**src/rtl/ahb_lite_wait_slave.sv**
```systemverilog
// ahb_lite_wait_slave: AHB-Lite register-bank slave with WAIT_STATES wait cycles per OKAY transfer and a two-cycle ERROR response
module ahb_lite_wait_slave #(
    parameter int WAIT_STATES = 1
) (
    input  logic        HCLK,
    input  logic        HRESET,
    input  logic        HSELS,
    input  logic [31:0] HADDRS,
    input  logic [1:0]  HTRANSS,
    input  logic        HWRITES,
    input  logic [2:0]  HSIZES,
    input  logic        HREADYS,
    input  logic [31:0] HWDATAS,
    output logic        HREADYOUTS,
    output logic        HRESPS,
    output logic [31:0] HRDATAS
);
    localparam logic [2:0] IDLE = 3'd0;
    localparam logic [2:0] WAIT = 3'd1;
    localparam logic [2:0] LAST = 3'd2;
    localparam logic [2:0] ERR1 = 3'd3;
    localparam logic [2:0] ERR2 = 3'd4;
    localparam logic [1:0] CNT_INIT = 2'(WAIT_STATES > 0 ? WAIT_STATES - 1 : 0);
    localparam logic [2:0] OK_STATE = WAIT_STATES > 0 ? WAIT : LAST;
    logic [2:0]  state, state_nx;
    logic [1:0]  cnt, cnt_nx;
    logic [5:0]  addr_q;
    logic        write_q;
    logic [2:0]  size_q;
    logic [31:0] mem [16];
    logic        accept, bad;
    logic [3:0]  be;
    logic        unused;
    assign unused = &{1'b0, HADDRS[31:12], HTRANSS[0]};
    assign accept = HSELS & HTRANSS[1] & HREADYS;
    assign bad = (HSIZES > 3'b010) | (HADDRS[11:6] != 6'd0) |
                 (HSIZES == 3'b001 & HADDRS[0]) |
                 (HSIZES == 3'b010 & HADDRS[1:0] != 2'b00);
    assign be = size_q == 3'd0 ? 4'b0001 << addr_q[1:0] :
                size_q == 3'd1 ? (addr_q[1] ? 4'b1100 : 4'b0011) : 4'b1111;
    always_comb begin
        state_nx = IDLE;
        cnt_nx = cnt;
        if (accept) begin
            state_nx = bad ? ERR1 : OK_STATE;
            cnt_nx = CNT_INIT;
        end else if (state == WAIT) begin
            state_nx = cnt == 2'd0 ? LAST : WAIT;
            cnt_nx = cnt == 2'd0 ? 2'd0 : cnt - 2'd1;
        end else if (state == ERR1) begin
            state_nx = ERR2;
        end
    end
    always_ff @(posedge HCLK) begin
        if (HRESET) begin
            state <= IDLE;
            cnt <= 2'd0;
            addr_q <= 6'd0;
            write_q <= 1'b0;
            size_q <= 3'd0;
            for (int i = 0; i < 16; i++) mem[i] <= 32'h0;
        end else begin
            state <= state_nx;
            cnt <= cnt_nx;
            if (accept) begin
                addr_q <= HADDRS[5:0];
                write_q <= HWRITES;
                size_q <= HSIZES;
            end
            if (state == LAST && write_q)
                for (int i = 0; i < 4; i++)
                    if (be[i]) mem[addr_q[5:2]][8*i +: 8] <= HWDATAS[8*i +: 8];
        end
    end
    assign HREADYOUTS = !(state == WAIT || state == ERR1);
    assign HRESPS = state == ERR1 || state == ERR2;
    assign HRDATAS = (state == LAST && !write_q) ? mem[addr_q[5:2]] : 32'h0;
endmodule

```
**config.mk**
```make
export PLATFORM = asap7
export DESIGN_NAME = ahb_lite_wait_slave
export DESIGN_NICKNAME = d
export VERILOG_FILES = /design/src/rtl/ahb_lite_wait_slave.sv
export SDC_FILE = /design/constraint.sdc
export NUM_CORES = 1
export LEC_CHECK = 0
export BUFFER_PORTS_ARGS = -buffer_cell BUFx2_ASAP7_75t_R
export CAP_MARGIN = 20
export CORE_MARGIN = 1
export CORE_UTILIZATION = 45
export CORNER = WC
export CTS_CLUSTER_SIZE = 20
export DETAILED_ROUTE_END_ITERATION = 7
export PLACE_DENSITY = 0.67
export SLEW_MARGIN = 20
export SYNTH_ARGS = -nofsm -noshare
export SYNTH_HDL_FRONTEND = slang
export SYNTH_SLANG_ARGS = --single-unit
```
**constraint.sdc**
```tcl
# times in ps, capacitances in fF
create_clock -name HCLK -period 580 [get_ports HCLK]
set_clock_uncertainty 20 [all_clocks]
set_input_delay 87 -clock HCLK [delete_from_list [all_inputs] [get_ports HCLK]]
set_output_delay 87 -clock HCLK [all_outputs]
set_load 1 [all_outputs]
```
* Word-level counts from Yosys, hierarchy flattened
Memory sizes are Yosys's and may differ from the RTL's. A register that Yosys moved wholly into a read port is not among the register bits.
Index checks and enable logic that the tools add are counted.
** Word-level totals
- Output and inout bits :: 34
- Input bits :: 74
- Memory bits (writable) :: 512
- Register bits after elaboration :: 15
- Memories kept :: 1
** Operators by class
- $add $sub $neg :: 1
- Bitwise gates (word level) :: 7
- Order comparisons :: 1
- Shift operators :: 1
- Mux-type cells :: 33
- Eq/ne operators :: 7
- Reduce and logical (&&, ||, !) cells :: 12
** Memory list
- mem :: depth 16, bits a word 32, read ports 1, clocked after memory_dff 1, wr ports 16, line 30 : logic [31:0] mem [16];
** Operators with widths (number)
- 32-bit 2-to-1 mux :: 2
- 32-bit OR reduction :: 1
- 4-bit 2-to-1 mux :: 7
- 1-bit 2-to-1 mux :: 18
- 3-bit by 1-bit == test with 1-bit output, second input constant :: 3
- 3-bit by 2-bit == test with 1-bit output, second input constant :: 3
- 3-bit 2-to-1 mux :: 3
- 2-bit 2-to-1 mux :: 3
- 6-bit nonzero test :: 1
- 1-bit AND :: 4
- 1-bit by 2-bit << shifter with 4-bit output, first input constant :: 1
- 3-bit == test, second input constant :: 1
- 3-bit by 2-bit greater-than comparator with 1-bit output, second input constant :: 1
- 3-bit zero test :: 1
- 1-bit bitwise OR :: 3
- 1-bit logical AND :: 2
- 1-bit zero test :: 2
- 2-bit zero test :: 1
- 1-bit logical OR :: 2
- 2-bit nonzero test :: 1
- 2-bit OR reduction :: 1
- 2-bit by 1-bit subtractor with 2-bit output, second input constant :: 1

* Depth between registers and ports, before layout
Gate-level depths: netlist of the first run.
- Word-level depth :: 9
- Depth in mapped cells :: 8
- Gate-level depth less buffers :: 5

* Worst setup path after synthesis of the first run
Ideal clock, no wire load.
- Path type :: reg2out
- Start point :: register with a tool-made name
- End point :: output HRDATAS[10]
- Data required time :: 473.0 ps
- Setup slack :: 84.5 ps
- Path buffers :: 2
- Stages on the path, launching flop included :: 8
- Arrival :: 388.5 ps
- Cell sequence :: DFFHQNx1 -> INVx2 -> BUFx3 -> BUFx3 -> NAND2x1 -> OA211x2 -> OR4x1 -> AO222x2
** RTL lines
- end: declaration :: line 16 : output logic [31:0] HRDATAS

==> flow_summary.yaml, run 1 <==
setup_path:
  path_class: "reg -> out"
  timing.critical_path.to_type: "primary output"
  cp-start-kind: "register"
  worst_ep_required_time_ps: 473
  crit_arrival_ps: 619
  path_max_fanout: 29
status:
  violations: "setup timing"
  status: "finished, violations left"
floorplanning:
  num_io_pins: 108
  initial_utilization_pct: 45.3
  core_region_area_um2: 776
  die_height_um: 30.0
  die_width_um: 30.0
  number_of_placement_rows: 103
  die-area_um2: 897
layout:
  n_antenna_cell: 0
  layoutNonFillerInstCount: 2661
  final_layout_size_suffix_gt1_share_pct: 27.5
  final_area_um2: 370
  final_net_count: 2453
  p_r_area_growth_vs_syn_pct: 5.12
flow_run:
  timing.max_cap.violations: 0
synth:
  yosys.area.top_type_share_pct: 44.0
  netlist_area_um2: 352
  synthesis.nets: 2448
  postSynthRegisterBits: 531
  yosysTopAreaCell: "DFFHQNx1_ASAP7_75t_R"
  yosysUniqueCellTypes: 30
  ys.warnings.count: 1
  synth.yosys.seq_area_share_pct: 44.0
  synth_area_leaders: "DFFHQNx1_ASAP7_75t_R, OAI22x1_ASAP7_75t_R, OA211x2_ASAP7_75t_R, NAND2x1_ASAP7_75t_R, AO21x1_ASAP7_75t_R"
  post_synth.cell_area_avg_um2: 0.148
  netlist_instances: 2374
placement:
  pre_cts_slack_ps: -2.46
  routabilityCongestion: 0.583
  hpwl_mm: 5.30
  io_port_bufs: 86
  place_area_um2: 351
  numPlacedInstances: 2560
routing:
  route.final.wire_length_mm: 8.27
  routed-via-count: 23399
  drt.antenna.violating_nets: 0
  wire_per_inst_um: 3.11
  post_drt_via_cell_ratio: 8.79
  drc_errors: 0
  detailedRoute.firstIterationViolations: 531
  drt_pre_antenna_iters: 7
timing:
  setup_total_negative_slack_ps: -4317
  finalCritPeriodShare_pct: 125
  timing_hold_violations_final: 0
  time_the_worst_path_needs_with_i_o_delays_and_setup_ps: 726
  max_freq_mhz: 1380
  grt_setup_unrepaired: "yes"
  maxSlewHeadroom_pct: 36.0
  pins_over_slew_limit: 0
  slew_at_the_pin_with_the_worst_max_slew_slack_ps: 205
  timing.final.setup_violations: 32
  setup_slack_ps: -146
clock_tree:
  clk_latency_ps: 148
  root_cell_of_the_clock_tree: "BUFx8_ASAP7_75t_R"
  cts_htree_levels: 1
  path_clk_slew_ps: 23
  cts_sinks: 531
  clock_tree_buffer_depth: 3
  cts_tree: "built"
  total_clock_buffers_created_by_cts: 30
global_route:
  grt_pass1_vias: 20488
  grt_max_degree: 65
  grt_overflow: 0
  grt_first_pass_wirelength_mm: 12.1
  tot_gr_track_use_pct: 10.7
power:
  power.leakage_nw: 5050
  powerDensity_mw_per_mm2: 4360
  worst_supply_voltage_drop_on_vdd_uv: 2750
min_path:
  hold_class: "in -> reg"
cells in the mapped netlist:
library cell          number
AND3x1_ASAP7_75t_R        23
BUFx3_ASAP7_75t_R         78
OA21x2_ASAP7_75t_R         1
AND5x2_ASAP7_75t_R         1
NAND2x2_ASAP7_75t_R        9
INVx2_ASAP7_75t_R          4
NAND3x1_ASAP7_75t_R        1
OAI21x1_ASAP7_75t_R       65
BUFx2_ASAP7_75t_R        156
BUFx12f_ASAP7_75t_R       15
BUFx6f_ASAP7_75t_R        31
OA22x2_ASAP7_75t_R         1
OR2x2_ASAP7_75t_R         71
OAI22x1_ASAP7_75t_R      512
BUFx4f_ASAP7_75t_R         3
NOR2x1_ASAP7_75t_R         3
AO21x1_ASAP7_75t_R       135
AND4x1_ASAP7_75t_R         5
OR3x1_ASAP7_75t_R          3
OR4x1_ASAP7_75t_R         39
OR5x1_ASAP7_75t_R          2
NAND2x1_ASAP7_75t_R      231
OA211x2_ASAP7_75t_R      202
AND3x4_ASAP7_75t_R         1
INVx1_ASAP7_75t_R        207
AOI21x1_ASAP7_75t_R        1
AND2x2_ASAP7_75t_R         9
DFFHQNx1_ASAP7_75t_R     531
AO222x2_ASAP7_75t_R       32
NAND3x2_ASAP7_75t_R        2
per-stage QoR:
step,util [%],hold slack (ps),power (mW)
global route,47.6,0.00412,1.64
global placement,45.2,56.2,1.03
floorplan,-,53.9,1.01
finish,47.6,6.32,1.61
detailed placement,45.2,56.7,1.03
CTS,47.1,0.155,1.61
final cells by class:
class | count | area [µm²]
timing repair buffer | 255 | 25.3
multi-input combinational | 1349 | 161
inverter | 211 | 9.39
tap | 258 | 7.52
clock buffer | 56 | 11.5
timing repair inverter | 1 | 0.117
fill | 3583 | 407
sequential | 531 | 155
power breakdown:
group	switching, mW	internal [mW]
sequential	0.00172	0.856
clock	0.284	0.313
combinational	0.107	0.0437
total	0.392	1.21
state kept, by name (all words and copies together), names as in the netlist, named ones only:
register  flops
addr_q        6
size_q        3
state         3
mem         512
write_q       1
cnt           2
cells by family (layout without fill, tap and decap cells):
group | Yosys count | in the layout | synth area share [%]
compound gates | 949 | 949 | 35.1
flops | 531 | 531 | 44.0
buf+inv | 494 | 523 | 10.3
simple gates | 400 | 400 | 10.5
per-layer routing:
layer | up-vias | track usage [%] | share of wire [%] | wire (µm)
M1 | 8546 | - | - | -
M2 | 13154 | 26.2 | 38 | 3130
M3 | 1568 | 21.6 | 48 | 4010
M4 | 131 | 2.75 | 12 | 1000
M5 | 0 | 1.32 | 1.6 | 134
M6 | 0 | 0 | 0 | 0
M7 | - | 0 | 0 | 0
critical path, cell delays in order (launching register included):
cell                  delay [ps]
DFFHQNx3_ASAP7_75t_R         117
BUFx6f_ASAP7_75t_R            45
BUFx12f_ASAP7_75t_R           33
BUFx12f_ASAP7_75t_R           34
OA211x2_ASAP7_75t_R           58
OR4x1_ASAP7_75t_R             67
AO222x2_ASAP7_75t_R           68
BUFx2_ASAP7_75t_R             35
final timing paths:
path	from	endpoint	slack [ps]	cells past startpoint
max	register	HRDATAS[29]	-146	7
min reg2reg	mem[6][29]	mem[6][29]	57	1
max reg2reg	state[1]	mem[4][16]	4	6
min	HADDRS[5]	register	6	3
cell usage in the layout (no fill, tap or decap), drive strengths merged:
cell    instances
NAND2         240
OA211         202
INV           212
AO21          135
NAND3           3
BUF           311
AO222          32
OAI21          65
OAI22         512
AND3           24
AND2            9
NOR2            3
AND5            1
DFFHQN        531
AND4            5
OR5             2
AOI21           1
OR2            71
OR3             3
OR4            39
OA21            1
OA22            1
repair_timing:
item                       4_1_cts  5_1_grt
setup buffers                    6        9
resized for setup               39       51
setup endpoints to repair       32      128
hold endpoints to repair        10        6
cloned                           2        7
hold buffers                    15        4
pin swaps                        0       12
Power figures use the tool's default switching activity.
==> run 2: changes to the inputs <==
Settings changed: CORE_UTILIZATION 45 to 42, PLACE_DENSITY 0.67 to 0.64.
==> run 2 against run 1 <==
Design area decreased by 0.86%; critical path depth unchanged; core utilization shrank 3.3 points; first-iteration DRC count is 4.0% lower; sequential share of layout area is 0.36 points higher; clock-buffer cell count did not move; non-clock buffer count shrank 22; routed wire length grew 1.0%; critical endpoint is now HRDATAS[15]; maximum frequency rose by 0.51%; final cell count is 0.53% lower; combinational power decreased by 5%; largest cell class unchanged; the flow still finishes with violations (setup timing); worst setup slack better by 3.7 ps.
==> flow_summary.yaml, run 2 (synthesis gave the netlist of run 1 again) <==
status:
  status: "finished, violations left"
  violations: "setup timing"
layout:
  largest_register_ff_count: 512
  final_layout_size_suffix_gt1_share_pct: 26.5
  register_area_um2: 155
  mostFrequentLayoutCell: "DFFHQNx1_ASAP7_75t_R"
  n_antenna_cell: 0
  final_net_count: 2431
  largest_register: "mem"
  area_of_the_multi_input_gates_um2: 161
  fillerInstances: 3846
  largestRegisters: "mem x512, addr_q x6"
  layoutNonFillerInstCount: 2647
  final_cell_mix: "DFFHQNx1_ASAP7_75t_R, OAI22x1_ASAP7_75t_R, NAND2x1_ASAP7_75t_R"
  post-route-util_pct: 44.3
  p_r_area_growth_vs_syn_pct: 4.22
setup_path:
  rr_endpoint: "mem[0][8]"
  timing.critical_path.to_type: "primary output"
  timing.reg2reg.setup_slack_ps: 7
  crit_arrival_ps: 615
  timing.critical_path.slowest_cell_delay_ps: 135
  worst_ep_required_time_ps: 473
  path_max_fanout: 16
  path_class: "reg -> out"
  cp_num_buf_inv: 3
  rr_startpoint: "state[1]"
  cp-start-kind: "register"
  cp_top_family: "flip-flops"
  timing.reg2reg.worst_path_depth: 6
  critPathSlowestCell: "DFFHQNx3_ASAP7_75t_R"
  crit_chain: "INVx8 > BUFx6f > NAND2x1 > OA211x2 > OR4x1 > AO222x2 > BUFx2"
floorplanning:
  die_height_um: 30.9
  die-area_um2: 957
  core_region_area_um2: 827
  initial_utilization_pct: 42.5
  number_of_placement_rows: 106
  num_io_pins: 108
  die_width_um: 30.9
routing:
  drt.antenna.violating_nets: 0
  drc_errors: 0
  detailedRoute.firstIterationViolations: 510
  routed-via-count: 23507
  wire_per_inst_um: 3.16
  route.final.wire_length_mm: 8.35
  post_drt_via_cell_ratio: 8.88
  drt_pre_antenna_iters: 5
power:
  p_seq_share_pct: 53.6
  total_switching_power_uw: 392
  combPwrFrac_pct: 9.2
  p_clk_share_pct: 37.2
  powerDensity_mw_per_mm2: 4380
  netSwitchingFraction_pct: 24.4
  power.leakage_nw: 4950
  cell_internal_pwr_mw: 1.21
  worst_supply_voltage_drop_on_vdd_uv: 2590
timing:
  pins_over_slew_limit: 0
  timing.final.setup_violations: 32
  max_freq_mhz: 1390
  time_the_worst_path_needs_with_i_o_delays_and_setup_ps: 722
  finalCritPeriodShare_pct: 124
  timing_hold_violations_final: 0
  setup_slack_ps: -142
  grt_setup_unrepaired: "yes"
  slew_at_the_pin_with_the_worst_max_slew_slack_ps: 216
  maxSlewHeadroom_pct: 32.6
min_path:
  hold_path_end: "addr_q[4]"
  number_of_cells_on_the_worst_hold_path: 3
  hold_class: "in -> reg"
  min-delay-start: "HADDRS[4]"
clock_tree:
  total_clock_buffers_created_by_cts: 30
  path_clk_slew_ps: 26
  clk_latency_ps: 148
  root_cell_of_the_clock_tree: "BUFx8_ASAP7_75t_R"
  clock_tree_buffer_depth: 3
  cts_htree_levels: 1
  cts_sinks: 531
  cts_tree: "built"
placement:
  routabilityCongestion: 0.578
  numPlacedInstances: 2565
  hpwl_mm: 5.33
  io_port_bufs: 86
global_route:
  grt_overflow: 0
  grt_max_degree: 68
  tot_gr_track_use_pct: 10.1
  grt_pass1_vias: 20764
  grt_first_pass_wirelength_mm: 12.3
flow_run:
  timing.max_cap.violations: 0
run 2: cell count changes in the layout (fill, tap and decap cells not counted), moves of 2 or more:
cell / delta
AO21x2_ASAP7_75t_R: -10
AO21x1_ASAP7_75t_R: +10
INVx8_ASAP7_75t_R: +2
BUFx3_ASAP7_75t_R: -14
INVx6_ASAP7_75t_R: -2
BUFx4f_ASAP7_75t_R: -3
BUFx12f_ASAP7_75t_R: -9
run 2: how the worst max path moves through the flow:
stage,endpoint,start,cells after the start,slack (ps)
after floorplan,HRDATAS[10],register,7,85
after global placement,HRDATAS[18],register,5,-8
after detailed placement,HRDATAS[18],register,5,-11
after CTS,HRDATAS[8],register,7,-146
after global routing,HRDATAS[8],register,7,-161
final,HRDATAS[15],register,7,-142
run 2: worst min-delay path, stage by stage:
cell	delay [ps]
BUFx2_ASAP7_75t_R	19
OR2x2_ASAP7_75t_R	26
OA211x2_ASAP7_75t_R	40
run 2: what timing repair did:
item,CTS,global route
hold buffers,16,0
resized for setup,48,11
hold endpoints to repair,14,0
cloned,2,0
pin swaps,19,4
setup endpoints to repair,32,49
setup buffers,8,0
run 2: per-stage QoR:
| stage | TNS, ps | hold slack [ps] | total power, mW | worst slack, ps | cell area (µm²) |
|---|---|---|---|---|---|
| floorplan | 0 | 53.9 | 1.01 | 84.5 | 352 |
| global placement | -88.1 | 56.0 | 1.03 | -8.38 | 351 |
| detailed placement | -143 | 56.6 | 1.03 | -10.5 | 351 |
| CTS | -4535 | 4.59 | 1.61 | -146 | 366 |
| global route | -4932 | 3.79 | 1.64 | -161 | 367 |
| finish | -4340 | 10.5 | 1.60 | -142 | 367 |
run 2: layer usage:
layer / vias up / global-route usage, % / routed length, µm
M1: 8501 / - / -
M2: 13369 / 24.5 / 3220
M3: 1499 / 20.6 / 4040
M4: 136 / 2.78 / 956
M5: 2 / 1.28 / 133
M6: 0 / 0 / 1
M7: - / 0 / 0
run 2: power groups by stage:
stage	sequential (mW)	combinational, mW	clock [mW]
after global placement	0.889	0.138	0
after global routing	0.859	0.152	0.625
after CTS	0.860	0.146	0.601
final	0.860	0.147	0.597
after floorplan	0.888	0.120	0
after detailed placement	0.889	0.139	0
run 2: cell type report:
class                           instances  share of cell area [%]
Clock buffer                           56                    3.13
Inverter                              211                    2.57
Multi-Input combinational cell       1349                    43.9
Sequential cell                       531                    42.3
Tap cell                              266                    2.12
Timing Repair Buffer                  233                    6.01
Timing Repair inverter                  1                  0.0398
==> run 3: changes to the inputs <==
==> constraint.sdc (replaced) <==
# times in ps, capacitances in fF
create_clock -name HCLK -period 580 [get_ports HCLK]
set_clock_uncertainty 20 [all_clocks]
set_input_delay 58 -clock HCLK [delete_from_list [all_inputs] [get_ports HCLK]]
set_output_delay 58 -clock HCLK [all_outputs]
set_load 1 [all_outputs]
==> run 3 against run 2 <==
The flow still finishes with violations (setup timing); routed wire length rose by 2.5%; combinational power rose by 9%; sequential power about the same; design area is 2.1% higher; largest power group unchanged; worst setup slack better by 30 ps; flip-flop and latch count did not move; total power fell by 0.35%; die area unchanged; non-clock buffer count is 51 higher; critical path depth rose by 2.
==> flow_summary.yaml, run 3 (synthesis gave the netlist of run 1 again) <==
clock_tree:
  cts_tree: "built"
  total_clock_buffers_created_by_cts: 30
  clk_latency_ps: 148
  clock_tree_buffer_depth: 3
  cts_htree_levels: 1
  cts_sinks: 531
  path_clk_slew_ps: 24
  root_cell_of_the_clock_tree: "BUFx8_ASAP7_75t_R"
layout:
  largest_register: "mem"
  final_cell_mix: "DFFHQNx1_ASAP7_75t_R, OAI22x1_ASAP7_75t_R, NAND2x1_ASAP7_75t_R"
  final_net_count: 2484
  p_r_area_growth_vs_syn_pct: 6.36
  area_of_the_multi_input_gates_um2: 162
  mostFrequentLayoutCell: "DFFHQNx1_ASAP7_75t_R"
  layoutNonFillerInstCount: 2689
  fillerInstances: 3799
  final_layout_size_suffix_gt1_share_pct: 28.5
  n_antenna_cell: 0
  register_area_um2: 155
  largest_register_ff_count: 512
  largestRegisters: "mem x512, addr_q x6"
setup_path:
  timing.reg2reg.setup_slack_ps: 9
  worst_ep_required_time_ps: 502
  cp_top_family: "buffers and inverters"
  cp_num_buf_inv: 6
  worst-path-stages: 9
  crit_arrival_ps: 613
  path_max_fanout: 8
  cp_common_cell: "BUFx12f_ASAP7_75t_R"
  timing.critical_path.to_type: "primary output"
  critPathSlowestCell: "DFFHQNx3_ASAP7_75t_R"
  timing.reg2reg.worst_path_depth: 6
  path_class: "reg -> out"
  crit_chain: "BUFx6f > INVx11 > BUFx12f > BUFx12f > BUFx12f > OA211x2 > OR4x1 > AO222x2 > BUFx3"
  cp-endpoint: "HRDATAS[29]"
  timing.critical_path.slowest_cell_delay_ps: 104
  rr_endpoint: "mem[1][8]"
  rr_startpoint: "state[1]"
  cp-start-kind: "register"
power:
  netSwitchingFraction_pct: 24.5
  p_clk_share_pct: 36.2
  cell_internal_pwr_mw: 1.20
  combPwrFrac_pct: 10.0
  p_seq_share_pct: 53.8
  powerDensity_mw_per_mm2: 4270
  worst_supply_voltage_drop_on_vdd_uv: 2730
  total_switching_power_uw: 392
  power.leakage_nw: 5170
routing:
  drt_pre_antenna_iters: 4
  routed-via-count: 23763
  route.final.wire_length_mm: 8.56
  detailroute.wirelength.m4_um: 952
  drc_errors: 0
  route.layer.m2.wl_mm: 3.24
  detailedRoute.firstIterationViolations: 489
  drt.antenna.violating_nets: 0
  post_drt_via_cell_ratio: 8.84
  wl_m3_mm: 4.25
  wire_per_inst_um: 3.18
timing:
  timing_hold_violations_final: 0
  max_freq_mhz: 1450
  setup_slack_ps: -111
  pins_over_slew_limit: 0
  finalCritPeriodShare_pct: 119
  maxSlewHeadroom_pct: 32.6
  time_the_worst_path_needs_with_i_o_delays_and_setup_ps: 691
  slew_at_the_pin_with_the_worst_max_slew_slack_ps: 216
  timing.final.setup_violations: 32
  grt_setup_unrepaired: "yes"
status:
  status: "finished, violations left"
  violations: "setup timing"
global_route:
  tot_gr_track_use_pct: 10.2
  grt_overflow: 0
  grt_first_pass_wirelength_mm: 12.4
  grt_pass1_vias: 20851
  grt_max_degree: 65
min_path:
  hold_class: "in -> reg"
  number_of_cells_on_the_worst_hold_path: 4
placement:
  numPlacedInstances: 2559
  pre_cts_slack_ps: 6.45
  hpwl_mm: 5.40
  io_port_bufs: 86
  routabilityCongestion: 0.585
floorplanning:
  initial_utilization_pct: 42.5
  die_height_um: 30.9
  number_of_placement_rows: 106
  die_width_um: 30.9
  core_region_area_um2: 827
  die-area_um2: 957
  num_io_pins: 108
flow_run:
  timing.max_cap.violations: 0
-- run 3: through the flow --
step	power (mW)	hold WS (ps)	TNS, ps	utilization, %	instance area [µm²]
floorplan	1.01	53.9	0	-	352
global placement	1.03	56.0	0	42.3	350
detailed placement	1.03	56.7	0	42.3	350
CTS	1.59	0.228	-3431	44.5	368
global route	1.63	4.15	-3727	45.2	374
finish	1.60	7.57	-3239	45.2	374
-- run 3: power by group through the flow --
stage | sequential (mW) | combinational (mW) | clock, mW
after floorplan | 0.888 | 0.120 | 0
after global placement | 0.889 | 0.136 | 0
after detailed placement | 0.889 | 0.138 | 0
after CTS | 0.860 | 0.150 | 0.582
after global routing | 0.859 | 0.165 | 0.605
final | 0.860 | 0.160 | 0.579
-- run 3: final cells by class --
class / instances / area share [%]
clock buffers: 45 / 2.85
well taps: 266 / 2.07
repair buffers: 284 / 7.80
flip-flops and latches: 531 / 41.4
repair inverters: 1 / 0.0390
inverters: 211 / 2.53
multi-input cells: 1351 / 43.3
-- run 3: worst min-delay path by stage --
stage | startpoint | endpoint | slack [ps]
2_1_floorplan | mem[4][15] | mem[4][15] | 54
3_3_place_gp | mem[4][3] | mem[4][3] | 56
3_5_place_dp | mem[4][24] | mem[4][24] | 57
4_1_cts | HWDATAS[1] | mem[6][1] | 0.2
5_1_grt | HWDATAS[0] | mem[6][0] | 4
6_report | HWDATAS[8] | mem[4][8] | 8
-- run 3: repair_timing --
| action | CTS | global route |
|---|---|---|
| cloned | 9 | 15 |
| endpoints found under the setup margin | 32 | 86 |
| setup buffers | 13 | 4 |
| gates resized for setup | 62 | 96 |
| hold endpoints to repair | 35 | 0 |
| hold buffers | 43 | 0 |
| pin swaps | 12 | 66 |
-- run 3: worst register-to-register path, stage delays in order, from the launching register on --
cell,delay [ps]
DFFHQNx1_ASAP7_75t_R,98
INVx1_ASAP7_75t_R,39
AND5x2_ASAP7_75t_R,76
BUFx2_ASAP7_75t_R,72
AND3x1_ASAP7_75t_R,95
AO21x1_ASAP7_75t_R,112
OAI22x1_ASAP7_75t_R,43
-- run 3: per-layer routing --
metal,share of wire [%],track usage (%),up-vias
M5,1.4,1.17,4
M7,0,0,-
M4,11,2.48,136
M2,38,24.6,13544
M6,0.035,0,0
M1,-,-,8598
M3,50,21.2,1481
